===== src/rtl/cfg_pkg.sv =====
// Shared types for the config sender: issue FSM states and default word width.
package cfg_pkg;

  typedef enum logic [1:0] {
    IDLE = 2'd0,
    SEND = 2'd1,
    GAP  = 2'd2
  } state_t;

  localparam int CFG_CWIDTH = 32;

endpackage


===== src/rtl/cfg_fifo.sv =====
// Command buffer for cfg_sender: DEPTH-word FIFO, head word visible combinationally.
// Write accepted when push_valid && push_ready; push_ready depends on level only, so a full buffer refuses even on a pop cycle.
module cfg_fifo #(
  parameter int CWIDTH = 32,
  parameter int DEPTH  = 4,
  localparam int AW    = $clog2(DEPTH),
  localparam int LW    = AW + 1
) (
  input  logic              clk,
  input  logic              rst_n,
  input  logic              push_valid,
  input  logic [CWIDTH-1:0] push_data,
  output logic              push_ready,
  input  logic              pop,
  output logic [CWIDTH-1:0] head_data,
  output logic [LW-1:0]     level
);

  logic [CWIDTH-1:0] r_mem [DEPTH];
  logic [AW-1:0]     r_wr_ptr;
  logic [AW-1:0]     r_rd_ptr;
  logic [LW-1:0]     r_level;
  logic              w_push;

  assign push_ready = (r_level < LW'(DEPTH));
  assign w_push     = push_valid && push_ready;
  assign head_data  = r_mem[r_rd_ptr];
  assign level      = r_level;

  always_ff @(posedge clk) begin
    if (w_push) begin
      r_mem[r_wr_ptr] <= push_data;
    end
  end

  // Power-of-two DEPTH lets the pointers wrap by plain overflow.
  always_ff @(posedge clk or negedge rst_n) begin
    if (!rst_n) begin
      r_wr_ptr <= '0;
      r_rd_ptr <= '0;
      r_level  <= '0;
    end else begin
      if (w_push) begin
        r_wr_ptr <= r_wr_ptr + 1'b1;
      end
      if (pop) begin
        r_rd_ptr <= r_rd_ptr + 1'b1;
      end
      case ({w_push, pop})
        2'b10:   r_level <= r_level + 1'b1;
        2'b01:   r_level <= r_level - 1'b1;
        default: r_level <= r_level;
      endcase
    end
  end

endmodule


===== src/rtl/cfg_sender.sv =====
// Config word sender: buffers host words and issues one-cycle cfg_valid pulses, min 3-cycle spacing, 1 cycle push-to-pulse.
// Issue waits while cfg_busy is seen in IDLE; optional sticky stall flag cfg_timeout under CFG_SENDER_TIMEOUT_EN.
module cfg_sender
  import cfg_pkg::*;
#(
  parameter int CWIDTH  = CFG_CWIDTH,
  parameter int DEPTH   = 4,
  parameter int TIMEOUT = 1024
) (
  input  logic                     clk,
  input  logic                     rst_n,
  input  logic                     push_valid,
  input  logic [CWIDTH-1:0]        push_data,
  output logic                     push_ready,
  output logic [$clog2(DEPTH):0]   level,
  output logic                     cfg_valid,
  output logic [CWIDTH-1:0]        cfg_data,
  input  logic                     cfg_busy
`ifdef CFG_SENDER_TIMEOUT_EN
  ,
  output logic                     cfg_timeout
`endif
);

  state_t            r_state;
  state_t            w_state_nxt;
  logic              w_pop;
  logic [CWIDTH-1:0] w_head_data;
  logic              r_cfg_valid;
  logic [CWIDTH-1:0] r_cfg_data;

  cfg_fifo #(
    .CWIDTH (CWIDTH),
    .DEPTH  (DEPTH)
  ) u_fifo (
    .clk        (clk),
    .rst_n      (rst_n),
    .push_valid (push_valid),
    .push_data  (push_data),
    .push_ready (push_ready),
    .pop        (w_pop),
    .head_data  (w_head_data),
    .level      (level)
  );

  always_comb begin
    w_state_nxt = r_state;
    w_pop       = 1'b0;
    case (r_state)
      IDLE: begin
        if ((level != '0) && !cfg_busy) begin
          w_state_nxt = SEND;
          w_pop       = 1'b1;
        end
      end
      SEND:    w_state_nxt = GAP;
      GAP:     w_state_nxt = IDLE;
      default: w_state_nxt = IDLE;
    endcase
  end

  // cfg_data is loaded only on the pop edge so it holds between pulses.
  always_ff @(posedge clk or negedge rst_n) begin
    if (!rst_n) begin
      r_state     <= IDLE;
      r_cfg_valid <= 1'b0;
      r_cfg_data  <= '0;
    end else begin
      r_state     <= w_state_nxt;
      r_cfg_valid <= w_pop;
      if (w_pop) begin
        r_cfg_data <= w_head_data;
      end
    end
  end

  assign cfg_valid = r_cfg_valid;
  assign cfg_data  = r_cfg_data;

`ifdef CFG_SENDER_TIMEOUT_EN
  localparam int TW = $clog2(TIMEOUT + 1);

  logic [TW-1:0] r_stall_cnt;
  logic          r_timeout;
  logic          w_stall;

  assign w_stall = (r_state == IDLE) && (level != '0) && cfg_busy;

  // Counter saturates at TIMEOUT; the flag is sticky until reset.
  always_ff @(posedge clk or negedge rst_n) begin
    if (!rst_n) begin
      r_stall_cnt <= '0;
      r_timeout   <= 1'b0;
    end else begin
      if (!w_stall) begin
        r_stall_cnt <= '0;
      end else if (r_stall_cnt != TW'(TIMEOUT)) begin
        r_stall_cnt <= r_stall_cnt + 1'b1;
      end
      if (w_stall && (r_stall_cnt == TW'(TIMEOUT - 1))) begin
        r_timeout <= 1'b1;
      end
    end
  end

  assign cfg_timeout = r_timeout;
`endif

endmodule


===== config.mk =====
export PLATFORM = asap7
export DESIGN_NAME = cfg_sender
export DESIGN_NICKNAME = d
export VERILOG_FILES = /design/src/rtl/cfg_pkg.sv /design/src/rtl/cfg_fifo.sv /design/src/rtl/cfg_sender.sv
export SDC_FILE = /design/constraint.sdc
export NUM_CORES = 1
export LEC_CHECK = 0
export BUFFER_PORTS_ARGS = -buffer_cell BUFx2_ASAP7_75t_R
export CAP_MARGIN = 30
export CORE_MARGIN = 1
export CORE_UTILIZATION = 40
export CORNER = BC
export CTS_CLUSTER_DIAMETER = 8
export CTS_CLUSTER_SIZE = 25
export DETAILED_ROUTE_END_ITERATION = 8
export SLEW_MARGIN = 5
export SYNTH_ARGS = -nofsm -noshare
export SYNTH_HDL_FRONTEND = slang
export SYNTH_SLANG_ARGS = --single-unit

===== constraint.sdc =====
# times in ps, capacitances in fF
create_clock -name clk -period 180 [get_ports clk]
set_input_delay 36 -clock clk [delete_from_list [all_inputs] [get_ports clk]]
set_output_delay 36 -clock clk [all_outputs]
set_load 1 [all_outputs]

===== asap7_excerpts/config.mk =====
# Excerpt of asap7/config.mk
# A value set with ?= is a default, which the design's own settings replace.
export DONT_USE_CELLS          = *x1p*_ASAP7* *xp*_ASAP7*
export DONT_USE_CELLS          += SDF* ICG*
export IO_PLACER_H             ?= M4
export IO_PLACER_V             ?= M5
export MIN_ROUTING_LAYER       ?= M2
export MIN_CLK_ROUTING_LAYER   ?= M4
export MAX_ROUTING_LAYER       ?= M7

===== asap7_excerpts/tech.lef =====
# Excerpt of asap7/lef/asap7_tech_1x_201209.lef
LAYER M1
  TYPE ROUTING ;
  DIRECTION VERTICAL ;
  PITCH 0.036 ;
  WIDTH 0.018 ;
END M1
LAYER M2
  TYPE ROUTING ;
  DIRECTION HORIZONTAL ;
  WIDTH 0.018 ;
  PITCH 0.045 0.036 ;
END M2
LAYER M3
  TYPE ROUTING ;
  DIRECTION VERTICAL ;
  PITCH 0.036 ;
  WIDTH 0.018 ;
END M3
LAYER M4
  TYPE ROUTING ;
  DIRECTION HORIZONTAL ;
  PITCH 0.048 ;
  WIDTH 0.024 ;
END M4
LAYER M5
  TYPE ROUTING ;
  DIRECTION VERTICAL ;
  PITCH 0.048 ;
  WIDTH 0.024 ;
END M5
LAYER M6
  TYPE ROUTING ;
  DIRECTION HORIZONTAL ;
  PITCH 0.064 ;
  WIDTH 0.032 ;
END M6
LAYER M7
  TYPE ROUTING ;
  DIRECTION VERTICAL ;
  PITCH 0.064 ;
  WIDTH 0.032 ;
  TYPE ROUTING ;
  DIRECTION VERTICAL ;
END M7
# Excerpt of asap7/lef/asap7sc7p5t_28_R_1x_220121a.lef
SITE asap7sc7p5t
  CLASS CORE ;
  SIZE 0.054 BY 0.270 ;
END asap7sc7p5t

===== asap7_excerpts/setRC.tcl =====
# Excerpt of asap7/setRC.tcl
# kohm/um and fF/um, for estimates until the routed wires are extracted.
set_layer_rc -layer M2 -resistance 4.62311E-02 -capacitance 1.84542E-01
set_layer_rc -layer M3 -resistance 3.63251E-02 -capacitance 1.53955E-01
set_layer_rc -layer M4 -resistance 2.03083E-02 -capacitance 1.89434E-01
set_layer_rc -layer M5 -resistance 1.93005E-02 -capacitance 1.71593E-01
set_layer_rc -layer M6 -resistance 1.18619E-02 -capacitance 1.76146E-01
set_layer_rc -layer M7 -resistance 1.25311E-02 -capacitance 1.47030E-01
set_wire_rc -signal -resistance 3.23151E-02 -capacitance 1.73323E-01
set_wire_rc -clock -resistance 5.13971E-02 -capacitance 1.44549E-01

===== asap7_excerpts/cells.lib =====
/* An excerpt, not the whole library; the values are those that the flow read. It holds, for a
   selection of cell families, the type with the most total area after synthesis (run 1). It also
   covers part of the worst setup path after synthesis (run 1). Some of that path's arcs have their
   delay table, with only the index points near the path's slews and loads. Units and nominal
   conditions, the same in each file, are given once. Everything else is left out. */
/* asap7/lib/NLDM/asap7sc7p5t_INVBUF_RVT_FF_nldm_220122.lib.gz */
library (asap7sc7p5t_INVBUF_RVT_FF_nldm_211120) {
  delay_model : table_lookup;
  capacitive_load_unit (1,ff);
  leakage_power_unit : "1pW";
  time_unit : "1ps";
  voltage_unit : "1V";
  nom_temperature : 0;
  nom_voltage : 0.77;
  operating_conditions (PVT_0P77V_0C) {
    process : 1;
    temperature : 0;
    voltage : 0.77;
  }
  lu_table_template (delay_template_7x7_x1) {
    variable_1 : input_net_transition;
    variable_2 : total_output_net_capacitance;
  }
  cell (BUFx4f_ASAP7_75t_R) {
    area : 0.11664;
    pin (Y) {
      direction : output;
      function : "A";
      max_capacitance : 184.32;
      timing () {
        related_pin : "A";
        timing_sense : positive_unate;
        timing_type : combinational;
        cell_fall (delay_template_7x7_x1) {
          index_1 ("10, 20, 40");
          index_2 ("5.76, 11.52");
          values ( \
            "16.6978, 20.4654", \
            "19.7144, 23.497", \
            "24.4244, 28.3201" \
          );
        }
      }
    }
    pin (A) {
      direction : input;
      capacitance : 1.08995;
    }
  }
}
/* asap7/lib/NLDM/asap7sc7p5t_OA_RVT_FF_nldm_211120.lib.gz */
library (asap7sc7p5t_OA_RVT_FF_nldm_211120) {
  cell (OA21x2_ASAP7_75t_R) {
    area : 0.10206;
    leakage_power () {
      value : 118.393;
    }
    pin (Y) {
      direction : output;
      function : "(A1 * B) + (A2 * B)";
      max_capacitance : 92.16;
    }
    pin (A1) {
      direction : input;
      capacitance : 0.618357;
    }
    pin (A2) {
      direction : input;
      capacitance : 0.64849;
    }
    pin (B) {
      direction : input;
      capacitance : 0.636321;
    }
  }
}
/* asap7/lib/NLDM/asap7sc7p5t_SIMPLE_RVT_FF_nldm_211120.lib.gz */
library (asap7sc7p5t_SIMPLE_RVT_FF_nldm_250407) {
  lu_table_template (delay_template_7x7) {
    variable_1 : input_net_transition;
    variable_2 : total_output_net_capacitance;
  }
  cell (NAND2x1_ASAP7_75t_R) {
    area : 0.08748;
    cell_leakage_power : 73.0228;
    leakage_power () {
      value : 73.0228;
    }
    pin (Y) {
      direction : output;
      function : "(!A) + (!B)";
      max_capacitance : 46.08;
      timing () {
        related_pin : "A";
        timing_sense : negative_unate;
        timing_type : combinational;
        cell_fall (delay_template_7x7) {
          index_1 ("10, 20, 40");
          index_2 ("2.88, 5.76");
          values ( \
            "11.166, 17.006", \
            "12.9468, 19.0134", \
            "15.4823, 22.4075" \
          );
        }
      }
    }
    pin (A) {
      direction : input;
      capacitance : 1.07898;
    }
    pin (B) {
      direction : input;
      capacitance : 1.08055;
    }
  }
  cell (OR3x1_ASAP7_75t_R) {
    area : 0.08748;
    pin (Y) {
      direction : output;
      function : "(A) + (B) + (C)";
      max_capacitance : 46.08;
      timing () {
        related_pin : "C";
        timing_sense : positive_unate;
        timing_type : combinational;
        cell_fall (delay_template_7x7) {
          index_1 ("5, 10, 20");
          index_2 ("0.72, 1.44");
          values ( \
            "19.7481, 22.3152", \
            "20.6325, 23.1986", \
            "22.3352, 24.8895" \
          );
        }
      }
    }
    pin (A) {
      direction : input;
      capacitance : 0.653695;
    }
    pin (B) {
      direction : input;
      capacitance : 0.613187;
    }
    pin (C) {
      direction : input;
      capacitance : 0.646268;
    }
  }
}
/* asap7/lib/NLDM/asap7sc7p5t_SEQ_RVT_FF_nldm_220123.lib */
library (asap7sc7p5t_SEQ_RVT_FF_nldm_220123) {
  lu_table_template (delay_template_7x7) {
    variable_1 : input_net_transition;
    variable_2 : total_output_net_capacitance;
  }
  cell (DFFASRHQNx1_ASAP7_75t_R) {
    area : 0.37908;
    pin (QN) {
      direction : output;
      function : "IQN";
      max_capacitance : 46.08;
      timing () {
        related_pin : "CLK";
        timing_sense : non_unate;
        timing_type : rising_edge;
        cell_rise (delay_template_7x7) {
          index_1 ("5, 10, 20");
          index_2 ("2.88, 5.76, 11.52");
          values ( \
            "46.3054, 55.9834, 72.4464", \
            "47.8334, 57.5094, 74.0094", \
            "50.5411, 60.2201, 76.7139" \
          );
        }
      }
    }
    pin (CLK) {
      direction : input;
      capacitance : 0.503152;
    }
    pin (D) {
      direction : input;
      capacitance : 0.623429;
    }
    pin (RESETN) {
      direction : input;
      capacitance : 0.802909;
    }
    pin (SETN) {
      direction : input;
      capacitance : 1.16446;
    }
    ff (IQN,IQNN) {
      clear : "!SETN";
      clocked_on : "CLK";
      next_state : "!D";
      preset : "!RESETN";
    }
  }
  cell (DFFHQNx1_ASAP7_75t_R) {
    area : 0.2916;
    leakage_power () {
      value : 150.698;
    }
    pin (QN) {
      direction : output;
      function : "IQN";
      max_capacitance : 46.08;
    }
    pin (CLK) {
      direction : input;
      capacitance : 0.52201;
    }
    pin (D) {
      direction : input;
      capacitance : 0.62135;
    }
    ff (IQN,IQNN) {
      clocked_on : "CLK";
      next_state : "!D";
    }
  }
}

# ---- Word level (Yosys, flattened, before mapping)
# Memories as Yosys holds them, arrays and structs flattened. A register that Yosys moved wholly into a read port is not among the register bits.
# Index checks and enable logic that the tools add are counted.
dict set report classes {
  n_reduce_logical 7
  eq_ne 4
  add_sub_neg 4
  magnitude_cmp 1
  n_mux 7
}
# cell count
set ops {}
lappend ops {{3-bit case mux with 2 select lines} 1}
lappend ops {{2-bit by 1-bit adder with 2-bit output (second input constant)} 2}
lappend ops {{2-bit by 1-bit == test with 1-bit output (second input constant)} 2}
lappend ops {{1-bit 2-to-1 mux} 4}
lappend ops {{2-bit case mux with 2 select lines} 1}
lappend ops {{3-bit by 1-bit adder with 3-bit output (second input constant)} 1}
lappend ops {{3-bit less-than comparator (second input constant)} 1}
lappend ops {{3-bit nonzero test} 1}
lappend ops {{3-bit by 1-bit subtractor with 3-bit output (second input constant)} 1}
lappend ops {{2-bit == test (second input constant)} 1}
lappend ops {{1-bit logical AND} 2}
lappend ops {{1-bit logical NOT} 2}
lappend ops {{2-bit logical NOT} 1}
lappend ops {{2-bit 2-to-1 mux} 1}
lappend ops {{2-bit != test (second input constant)} 1}
lappend ops {{2-bit nonzero test} 1}
dict set report word_totals {
  wordCells 29
  mem_bits_rw 128
  in_bits 36
  out_inout_bits 37
  memories 1
  ff_bits 10
}
# memory depth word_bits read_ports rd_clocked_by_memory_dff write_ports line
set memory_table {}
lappend memory_table {u_fifo.r_mem 4 32 1 1 1 cfg_fifo.sv:19} ;# logic [CWIDTH-1:0] r_mem [DEPTH];

# ---- Depth between registers and ports, before layout
# Gate-level depths: netlist (run 1).
dict set report logic_depth {
  word_depth 6
  ltp_mapped 6
  mapped_depth_nobuf 5
}

# ---- Hierarchy
# Synthesis (run 1) repeated with hierarchy kept, for this count alone.
dict set report unflattened {
  cells_unflattened 820
  hier_area_um2 112.499
}
# module area_per_inst_um2 instances cells_each
set by_module_without_submodules {}
lappend by_module_without_submodules {cfg_fifo 89.332 1 666}
lappend by_module_without_submodules {cfg_sender 23.168 1 154}

# ---- Worst setup path before layout (run 1)
# Ideal clock, no wire load.
dict set report synth_path {
  path_type {flip-flop to flip-flop}
  start {register u_fifo.r_level[2], in the netlist u_fifo.level[2]}
  end {memory u_fifo.r_mem[2][10]}
  setup_time_ps 15.1
  slack_ps 11.8
  arrival_time_ps 153.1
  period_less_slack_ps 168.2
  stages_incl_launch_ff 7
  path_cell_list {DFFASRHQNx1 NAND2x1 OR3x1 BUFx6f BUFx4f NAND2x1 OA21x2}
}
dict set report synth_via {
  elab_chain_cells 4
}
# item line
set synth_rtl {}
lappend synth_rtl {{from (decl)} cfg_fifo.sv:22} ;# logic [LW-1:0] r_level;
lappend synth_rtl {{from (signal assigned)} cfg_fifo.sv:50} ;# 2'b10: r_level <= r_level + 1'b1;
lappend synth_rtl {{from (signal assigned)} cfg_fifo.sv:51} ;# 2'b01: r_level <= r_level - 1'b1;
lappend synth_rtl {{from (signal assigned)} cfg_fifo.sv:52} ;# default: r_level <= r_level;
lappend synth_rtl {{3-bit less-than comparator} cfg_fifo.sv:25} ;# assign push_ready = (r_level < LW'(DEPTH));
lappend synth_rtl {{1-bit logical AND} cfg_fifo.sv:26} ;# assign w_push = push_valid && push_ready;
lappend synth_rtl {{1-bit 2-to-1 mux} cfg_fifo.sv:31} ;# if (w_push) begin
lappend synth_rtl {{1-bit 2-to-1 mux (not written as such)} cfg_fifo.sv:32} ;# r_mem[r_wr_ptr] <= push_data;
lappend synth_rtl {{to (decl)} cfg_fifo.sv:19}
# Every way passes these cells.

# ---- The excerpt's cells in the synthesized netlist (run 1)
# lib_cell count total_area_um2
set synth_cells_by_type {}
lappend synth_cells_by_type {DFFHQNx1 128 37.325}
lappend synth_cells_by_type {DFFASRHQNx1 42 15.921}
lappend synth_cells_by_type {NAND2x1 131 11.460}
lappend synth_cells_by_type {OA21x2 97 9.900}
lappend synth_cells_by_type {OR3x1 37 3.237}
lappend synth_cells_by_type {BUFx4f 5 0.583}
lappend synth_cells_by_type {{types not in the excerpt (18)} 368 31.580}
lappend synth_cells_by_type {total 808 110.006}

# ---- Worst setup path after synthesis (run 1), arc by arc
# Ideal clock, no wire load.
dict set report synth_launch {
  path_type {flip-flop to flip-flop}
  launch_clk_at_ps 0.0
}
# lib_cell arc edge_in_out in_slew_ps fanout load_fF arc_delay_ps
set synth_arcs {}
lappend synth_arcs {DFFASRHQNx1 {CLK to QN} {rise to rise} 0.0 5 4.54 50.4}
lappend synth_arcs {NAND2x1 {A to Y} {rise to fall} 36.9 4 2.99 15.3}
lappend synth_arcs {OR3x1 {C to Y} {fall to fall} 20.0 1 1.33 24.5}
lappend synth_arcs {BUFx6f {A to Y} {fall to fall} 12.1 10 9.32 17.3}
lappend synth_arcs {BUFx4f {A to Y} {fall to fall} 11.4 10 10.81 20.4}
lappend synth_arcs {NAND2x1 {B to Y} {fall to rise} 16.7 1 0.64 9.0}
lappend synth_arcs {OA21x2 {B to Y} {rise to rise} 12.5 1 0.62 16.1}
dict set report synth_path_end {
  arrival_time_ps 153.1
  t_required_ps 164.9
  slack_ps 11.8
}

==> results.cfg, run 1 <==
[status]
outcome = finished with violations
violations = setup timing

[yosys]
synth_cell_types = 24
syn-instance-count = 808
synth_seq_area_share_pct = 48.4
synth_flop_cell = DFFHQNx1
async_reset_ff_share_pct = 24.7
synth-seq-cells = 170
netlist_area_sq_um = 110
syn_avg_cell_area_sq_um = 0.136
ys_warn_count = 1

[clock_tree]
cts-root-buf = BUFx4
cts_buffers = 17
clock_sinks = 170
cts_max_path_buffers = 2
cts_tree = built
clk_latency_ps = 64
h-tree-depth = 4
clk_pin_slew_ps = 15

[pwr]
p_clk_share_pct = 15.4
netSwitchingFraction_pct = 31.4
internal_power_w = 0.00550
power_density_nw_per_um2 = 61200
ir_drop_v = 0.0170
p_leak_nw = 79.6
total_power_w = 0.00802
power_switching_w = 0.00252
p_comb_share_pct = 43.8
p_seq_share_pct = 40.7

[sta]
min_period_ps = 188
slew_violations = 0
tightestPinTransition_ps = 91.7
fin_crit_sh_pct = 105
fin_tns_setup_ps = -168
relSlewSlack_pct = 71.4
setup_ws_ps = -8.21
fmax_mhz = 5310
setup_viol = 54
fin_skew_ps = 4.58
hold_viol_final = 0
rsz0062_at_grt = yes

[cells_and_area]
fin_nets = 1021
stdcell_area_sq_um = 131
diodes = 0
syn2layout_area_growth_pct = 19.1
drive_gt1_share_pct = 39.4

[worst_setup_path]
rrSetupSlack_ps = -8
cp_cell_sequence = BUFx8 > OA211x2 > OR3x1 > OA21x2
reg2reg_depth = 4
cp_top_family = compound AO/OA/AOI/OAI gates
crit_slowest_cell = OA211x2
critPathMaxFanout = 50
cp.depth = 4
startpoint = u_fifo.r_rd_ptr[1]$_DFFE_PN0P_
cp-start-kind = flop
critPathArrivalTime_ps = 245
critPathCaptureType = flop
path_class = flop to flop
crit_path_end = cfg_data[31]$_DFFE_PN0P_
path_buf_inv = 1
slowest_delay_ps = 51
timing.rr.start = u_fifo.r_rd_ptr[1]$_DFFE_PN0P_
reg2reg_to = cfg_data[31]$_DFFE_PN0P_
cp.required_ps = 237

[floorplan]
die_h_microns = 18.6
die_w_microns = 18.6
start_util_pct = 40.4
fp-row-count = 61
ios = 73
core_sq_um = 272
dieArea_sq_um = 345

[route]
drt_iter0_markers = 134
vias = 7290
wl_per_cell_microns = 1.89
drc = 0
routed_wl_microns = 2110
viasPerCell = 6.51
ant_nets = 0
firstDrtPassIters = 4

[global_route]
grt.total_usage_pct = 7.10
grt_max_degree = 51
grt_first_pass_wirelength_microns = 3150
overflow = 0
first_global_vias = 6390

[placement]
dp_hpwl_microns = 1270
place_congestion = 0.531
dp_slack_ps = -2.07
numPortBuffers = 72
place_area_sq_um = 118

[hold_path]
hold_path.class = input pin to flop

[run]
maxCapViolCount = 0
cells in the mapped netlist (5+ instances only):
master | number | area, sq um
BUFx6f | 13 | 1.90
INVx1 | 104 | 4.55
NAND2x1 | 131 | 11.5
BUFx4f | 5 | 0.583
BUFx12f | 6 | 1.57
OA211x2 | 66 | 7.70
XNOR2x2 | 5 | 0.802
BUFx3 | 13 | 1.14
NOR2x1 | 64 | 5.60
DFFASRHQNx1 | 42 | 15.9
AO21x1 | 65 | 5.69
DFFHQNx1 | 128 | 37.3
OA21x2 | 97 | 9.90
BUFx2 | 18 | 1.31
OR3x1 | 37 | 3.24
worst register-to-register path, delay by kind of cell (launching register included):
kind / cells / stage delay, ps
AOI/OAI and AO/OA: 2 / 89
buffers and inverters: 1 / 29
DFF: 1 / 44
and+or+nand+nor: 1 / 21
cells in the final DEF (no fill, tap or decap):
master	count
XNOR2x2	5
BUFx4	3
OR3x1	34
BUFx12f	7
OAI21x1	1
INVx5	3
AND3x1	1
OR4x1	1
OA21x2	97
BUFx8	3
BUFx2	111
INVx3	5
TIEHIx1	42
DFFASRHQNx1	42
BUFx10	17
DFFHQNx1	128
INVx8	1
BUFx4f	6
INVx4	3
AND4x1	2
NOR2x1	64
AO21x1	65
OR3x2	3
INVx6	1
BUFx12	1
AND2x2	2
OA211x2	66
AND3x4	2
BUFx3	25
NAND2x1	122
NAND2x2	9
INVx1	102
AND2x4	2
BUFx6f	21
sequential cells by signal, summed over array words and instances, names as in the netlist:
name             count
u_fifo.r_mem       128
u_fifo.level         3
r_state              2
cfg_data            32
u_fifo.r_rd_ptr      2
cfg_valid            1
u_fifo.r_wr_ptr      2
worst min path at each step:
stage,slack [ps],startpoint,to,depth (start not counted)
final,2,push_data[10],u_fifo.r_mem[1][10]$_DFFE_PP_,3
after global placement,45,u_fifo.r_mem[2][1]$_DFFE_PP_,u_fifo.r_mem[2][1]$_DFFE_PP_,2
after detailed placement,45,u_fifo.r_mem[2][22]$_DFFE_PP_,u_fifo.r_mem[2][22]$_DFFE_PP_,2
after global routing,0.08,push_data[7],u_fifo.r_mem[1][7]$_DFFE_PP_,3
after CTS,0.07,push_data[28],u_fifo.r_mem[1][28]$_DFFE_PP_,3
after floorplan,19,rst_n,cfg_data[0]$_DFFE_PN0P_,0
layer usage:
layer,global-route usage [%],wire [microns],vias to the layer above
M7,0,0,-
M6,0,0,0
M5,1.90,49,0
M4,1.80,134,57
M3,13.7,1020,293
M2,17.4,913,4015
M1,-,-,2925
layout make-up:
type	instances	area [sq um]
inverter	106	4.83
tie	42	1.84
fill	1429	141
timing repair buffer	171	16.1
sequential	170	53.2
clock inverter	8	0.714
timing repair inverter	1	0.117
multi-input combinational	476	46.3
clock buffer	23	4.30
tap	122	3.56
cells by family after synthesis:
group	share of synthesized area, %
AOI/OAI and AO/OA	21.3
xor gates and xnor gates	0.729
buffers and inverters	10.2
DFF	48.4
other	0.0398
and+or+nand+nor	19.3
timing repair:
item / in CTS / in global routing
cloned: 0 / 9
hold buffers: 37 / 5
gates resized for setup: 7 / 54
pin swaps: 0 / 18
endpoints found under the setup margin: 31 / 152
setup buffers: 5 / 12
endpoints found under the hold margin: 170 / 7
metrics by stage:
| stage | std cells | hold slack (ps) | utilization [%] |
|---|---|---|---|
| 6_report | 1119 | 1.64 | 48.2 |
| 5_1_grt | 1119 | 0.0753 | 48.2 |
| 4_1_cts | 1094 | 0.0706 | 46.4 |
| 3_5_place_dp | 1021 | 44.7 | 43.4 |
| 3_3_place_gp | 1021 | 44.8 | 43.4 |
| 2_1_floorplan | 849 | 19.1 | - |
power by group through the flow:
stage	Clock (W)	Sequential [W]	Combinational, W
floorplan	0	0.00327	0.00290
global placement	0	0.00330	0.00326
detailed placement	0	0.00330	0.00327
CTS	0.00125	0.00326	0.00334
global route	0.00129	0.00331	0.00369
finish	0.00124	0.00327	0.00351
Note: power is estimated with default switching activity, not from simulation.
==> inputs of run 2 (changes only) <==
Settings changed: PLACE_DENSITY set to 0.61.
==> run 2 against run 1 <==
  * The flow still finishes with violations (setup timing)
  * Flip-flop and latch count is the same
  * Utilization down 0.43 points
  * Critical path depth up 3
  * Count of clock-buffer cells in the layout unchanged
  * Combinational power shrank 3%
  * Sequential power about the same
  * Via count is 2.2% lower
  * First-iteration DRC count fell by 2.2%
  * Critical path type unchanged
  * Largest power group unchanged
  * Highest routed layer unchanged
==> results.cfg, run 2 (same netlist as run 1, synthesis figures left out) <==
[status]
outcome = finished with violations
violations = setup timing

[global_route]
grt_max_degree = 78
overflow = 0
first_global_vias = 6510
grt.total_usage_pct = 7.22
grt_first_pass_wirelength_microns = 3210

[worst_setup_path]
cp.required_ps = 233
cp-start-kind = flop
reg2reg_depth = 7
critPathCaptureType = flop
path_class = flop to flop
critPathMaxFanout = 12
critPathArrivalTime_ps = 238

[floorplan]
die_w_microns = 18.6
die_h_microns = 18.6
start_util_pct = 40.4
dieArea_sq_um = 345
fp-row-count = 61
core_sq_um = 272
ios = 73

[pwr]
ir_drop_v = 0.0169
p_leak_nw = 77.0
power_density_nw_per_um2 = 61500

[route]
firstDrtPassIters = 3
drc = 0
ant_nets = 0
wl_per_cell_microns = 1.81
vias = 7130
drt_iter0_markers = 131
viasPerCell = 6.38
routed_wl_microns = 2020

[run]
maxCapViolCount = 0

[cells_and_area]
final_cell_mix = 129 x NAND2x1, 128 x DFFHQNx1, 122 x BUFx2, 101 x INVx1, 97 x OA21x2
regMostFlops = u_fifo.r_mem
syn2layout_area_growth_pct = 18.1
fin_nets = 1018
drive_gt1_share_pct = 38.6
diodes = 0
largest_reg_flops = 128
mostFrequentLayoutCell = NAND2x1

[sta]
fin_crit_sh_pct = 103
setup_viol = 48
tightestPinTransition_ps = 50.9
fmax_mhz = 5420
rsz0062_at_grt = yes
relSlewSlack_pct = 84.1
slew_violations = 0
setup_ws_ps = -4.66
fin_tns_setup_ps = -80.2
fin_skew_ps = 3.87
min_period_ps = 185
hold_viol_final = 0

[clock_tree]
h-tree-depth = 4
clk_latency_ps = 63
cts_buffers = 17
clk_pin_slew_ps = 13
cts_max_path_buffers = 2
cts-root-buf = BUFx4
clock_sinks = 170
cts_tree = built

[placement]
dp_slack_ps = 4.82
place_congestion = 0.525
dp_hpwl_microns = 1320
numPortBuffers = 72

[hold_path]
hold_path.class = input pin to flop
holdPathStages = 3
-- run 2: cell types whose count changed in the layout (fill, tap and decap cells not counted), sizes merged --
cell / previous run / this run
CKINVDC: 0 / 1
INV: 115 / 114
BUF: 194 / 192
-- run 2: path summary, 6_finish.rpt --
check | slack [ps] | startpoint | endpoint
min in group asynchronous | 11 | rst_n | cfg_data[23]$_DFFE_PN0P_
max in group asynchronous | 147 | rst_n | cfg_data[6]$_DFFE_PN0P_
setup reg to reg | -5 | u_fifo.level[2]$_DFFE_PN0P_ | u_fifo.r_mem[2][14]$_DFFE_PP_
hold / removal | 3 | push_data[7] | u_fifo.r_mem[1][7]$_DFFE_PP_
hold reg to reg | 45 | u_fifo.r_mem[3][19]$_DFFE_PP_ | u_fifo.r_mem[3][19]$_DFFE_PP_
setup / recovery | -5 | u_fifo.level[2]$_DFFE_PN0P_ | u_fifo.r_mem[2][14]$_DFFE_PP_
-- run 2: per-layer routing --
layer  wire length (microns)  vias up  track usage (%)
M7                         0        -                0
M6                         0        0                0
M5                        50        0             1.98
M4                       126       50             1.99
M3                       945      232             13.9
M2                       899     3928             17.6
M1                         -     2920                -
-- run 2: through the flow --
stage	cell area, sq um	utilization, %	power (W)	std cells	hold slack, ps
finish	130	47.7	0.00799	1117	2.59
global route	130	47.7	0.00826	1117	0.0610
global placement	119	43.7	0.00660	1027	40.7
floorplan	112	-	0.00616	849	19.1
detailed placement	119	43.7	0.00661	1027	40.2
CTS	128	47.2	0.00798	1110	0.952
-- run 2: final cells by class --
type                       count  area [sq um]
fill                        1439           142
sequential                   170          53.2
multi-input combinational    476          45.7
timing repair buffer         169          15.0
inverter                     106          5.03
clock buffer                  23          4.62
tap                          122          3.56
tie                           42          1.84
clock inverter                 9         0.904
-- run 2: worst max-delay path, stage by stage (launching register included) --
cell         delay, ps
DFFASRHQNx1         43
BUFx3               18
BUFx6f              13
NAND2x2              7
OR3x2               34
BUFx3               26
NAND2x1             12
OA21x2              16
-- run 2: power breakdown --
part | switching (W) | internal [W] | leakage, nW
combinational | 0.00140 | 0.00200 | 48.0
sequential | 0.000508 | 0.00274 | 23.9
clock | 0.000589 | 0.000749 | 5.10
total | 0.00250 | 0.00549 | 77.0
-- run 2: timing repair --
action / in CTS / in global routing
pin swaps: 0 / 2
setup endpoints to repair: 4 / 139
setup buffers: 2 / 3
endpoints found under the hold margin: 137 / 9
cloned: 0 / 0
hold buffers: 49 / 4
gates resized for setup: 12 / 14
==> inputs of run 3 (changes only) <==
Settings changed: TNS_END_PERCENT set to 20.
==> run 3 against run 2 <==
  * The flow still finishes with violations (setup timing)
  * Register-to-register slack about the same
  * Critical endpoint unchanged
  * Largest cell class unchanged
  * Combinational power is essentially flat
  * Total power shrank 0.29%
==> results.cfg, run 3 (same netlist as run 1, synthesis figures left out) <==
[status]
outcome = finished with violations
violations = setup timing

[cells_and_area]
multi_input_area_sq_um = 45.7
instances_no_fill = 1115
diodes = 0
seqCellArea_sq_um = 53.2
fin_nets = 1016
n_fill_cell = 1442
regMostFlops = u_fifo.r_mem
largest_reg_flops = 128
mostFrequentLayoutCell = NAND2x1
final_cell_mix = 129 x NAND2x1, 128 x DFFHQNx1, 122 x BUFx2, 101 x INVx1, 97 x OA21x2
drive_gt1_share_pct = 38.5
syn2layout_area_growth_pct = 17.4
utilization_pct = 47.4

[pwr]
p_leak_nw = 76.2
power_density_nw_per_um2 = 61700
ir_drop_v = 0.0169
total_power_w = 0.00797

[floorplan]
ios = 73
dieArea_sq_um = 345
fp-row-count = 61
core_sq_um = 272
start_util_pct = 40.4
die_w_microns = 18.6
die_h_microns = 18.6

[clock_tree]
cts_buffers = 17
clk_pin_slew_ps = 13
clk_latency_ps = 63
cts_max_path_buffers = 2
h-tree-depth = 4
clock_sinks = 170
cts-root-buf = BUFx4
cts_tree = built

[worst_setup_path]
critPathMaxFanout = 12
path_class = flop to flop
cp.required_ps = 233
critPathArrivalTime_ps = 237
cp-start-kind = flop
critPathCaptureType = flop

[global_route]
grt_first_pass_wirelength_microns = 3210
m2_usage_pct = 17.6
first_global_vias = 6510
grt_max_degree = 78
grtUsagem4_pct = 1.99
grt.total_usage_pct = 7.22
overflow = 0
grt_busiest_layer = M2
use_m3_pct = 13.9

[placement]
dp_hpwl_microns = 1320
numPortBuffers = 72
place_inst = 1027
place_congestion = 0.525

[route]
viasPerCell = 6.40
drt_iter0_markers = 109
firstDrtPassIters = 4
routed_wl_microns = 2020
drc = 0
wl_per_cell_microns = 1.81
vias = 7136
ant_nets = 0

[sta]
fin_tns_setup_ps = -45.3
setup_viol = 29
relSlewSlack_pct = 84.2
min_period_ps = 184
rsz0062_at_grt = yes
setup_ws_ps = -3.82
holdWs_ps = 2.55
slew_violations = 0
fmax_mhz = 5440
tightestPinTransition_ps = 50.5
hold_viol_final = 0
fin_crit_sh_pct = 102
fin_skew_ps = 3.83

[run]
maxCapViolCount = 0

[hold_path]
hold_path.class = input pin to flop
==> run 3: changes by cell type in the layout (fill, tap and decap cells not counted), sizes merged <==
| cell | delta |
|---|---|
| BUF | -2 |
| CKINVDC | -1 |
| INV | +1 |
==> run 3: area by class of cell <==
| type | count | share of cell area (%) |
|---|---|---|
| clock buffers | 23 | 3.58 |
| clock inverters | 9 | 0.700 |
| inverters | 106 | 3.76 |
| multi-input cells | 476 | 35.4 |
| flip-flops and latches | 170 | 41.2 |
| well taps | 122 | 2.76 |
| tie cells | 42 | 1.42 |
| repair buffers | 167 | 11.2 |
==> run 3: through the flow <==
stage	instance area, sq um	setup slack [ps]
6_report	129	-3.82
5_1_grt	129	-10.5
4_1_cts	128	-4.20
3_5_place_dp	119	4.82
3_3_place_gp	119	5.37
2_1_floorplan	112	11.8
==> run 3: critical path, stage by stage, from the launching register on <==
cell,delay [ps]
DFFASRHQNx1,43
BUFx3,18
BUFx6f,13
NAND2x2,7
OR3x2,34
BUFx3,26
NAND2x1,11
OA21x2,16
==> run 3: worst paths after layout <==
kind	from	to	slack (ps)	cells after the start
max in group asynchronous	rst_n	cfg_data[6]$_DFFE_PN0P_	148	4
min in group asynchronous	rst_n	cfg_data[23]$_DFFE_PN0P_	11	4
worst max register to register	u_fifo.level[2]$_DFFE_PN0P_	u_fifo.r_mem[2][14]$_DFFE_PP_	-4	7
worst min-delay path	push_data[7]	u_fifo.r_mem[1][7]$_DFFE_PP_	3	3
worst max-delay path	u_fifo.level[2]$_DFFE_PN0P_	u_fifo.r_mem[2][14]$_DFFE_PP_	-4	7
worst min register to register	u_fifo.r_mem[3][19]$_DFFE_PP_	u_fifo.r_mem[3][19]$_DFFE_PP_	45	2
==> run 3: timing repair <==
action,in CTS,in global routing
gates resized for setup,12,7
hold endpoints to repair,137,9
endpoints found under the setup margin,4,139
pin swaps,0,1
setup buffers,2,1
hold buffers,49,4
==> run 3: power breakdown <==
group | total (W) | switching [W] | internal [W]
clock network | 0.00134 | 0.000589 | 0.000749
logic | 0.00338 | 0.00140 | 0.00198
registers | 0.00325 | 0.000508 | 0.00274
total | 0.00797 | 0.00249 | 0.00547
==> run 3: routing by layer <==
metal,vias to the layer above,wire length (microns)
M4,49,127
M6,0,0
M7,-,0
M5,0,50
M1,2916,-
M3,246,948
M2,3925,888
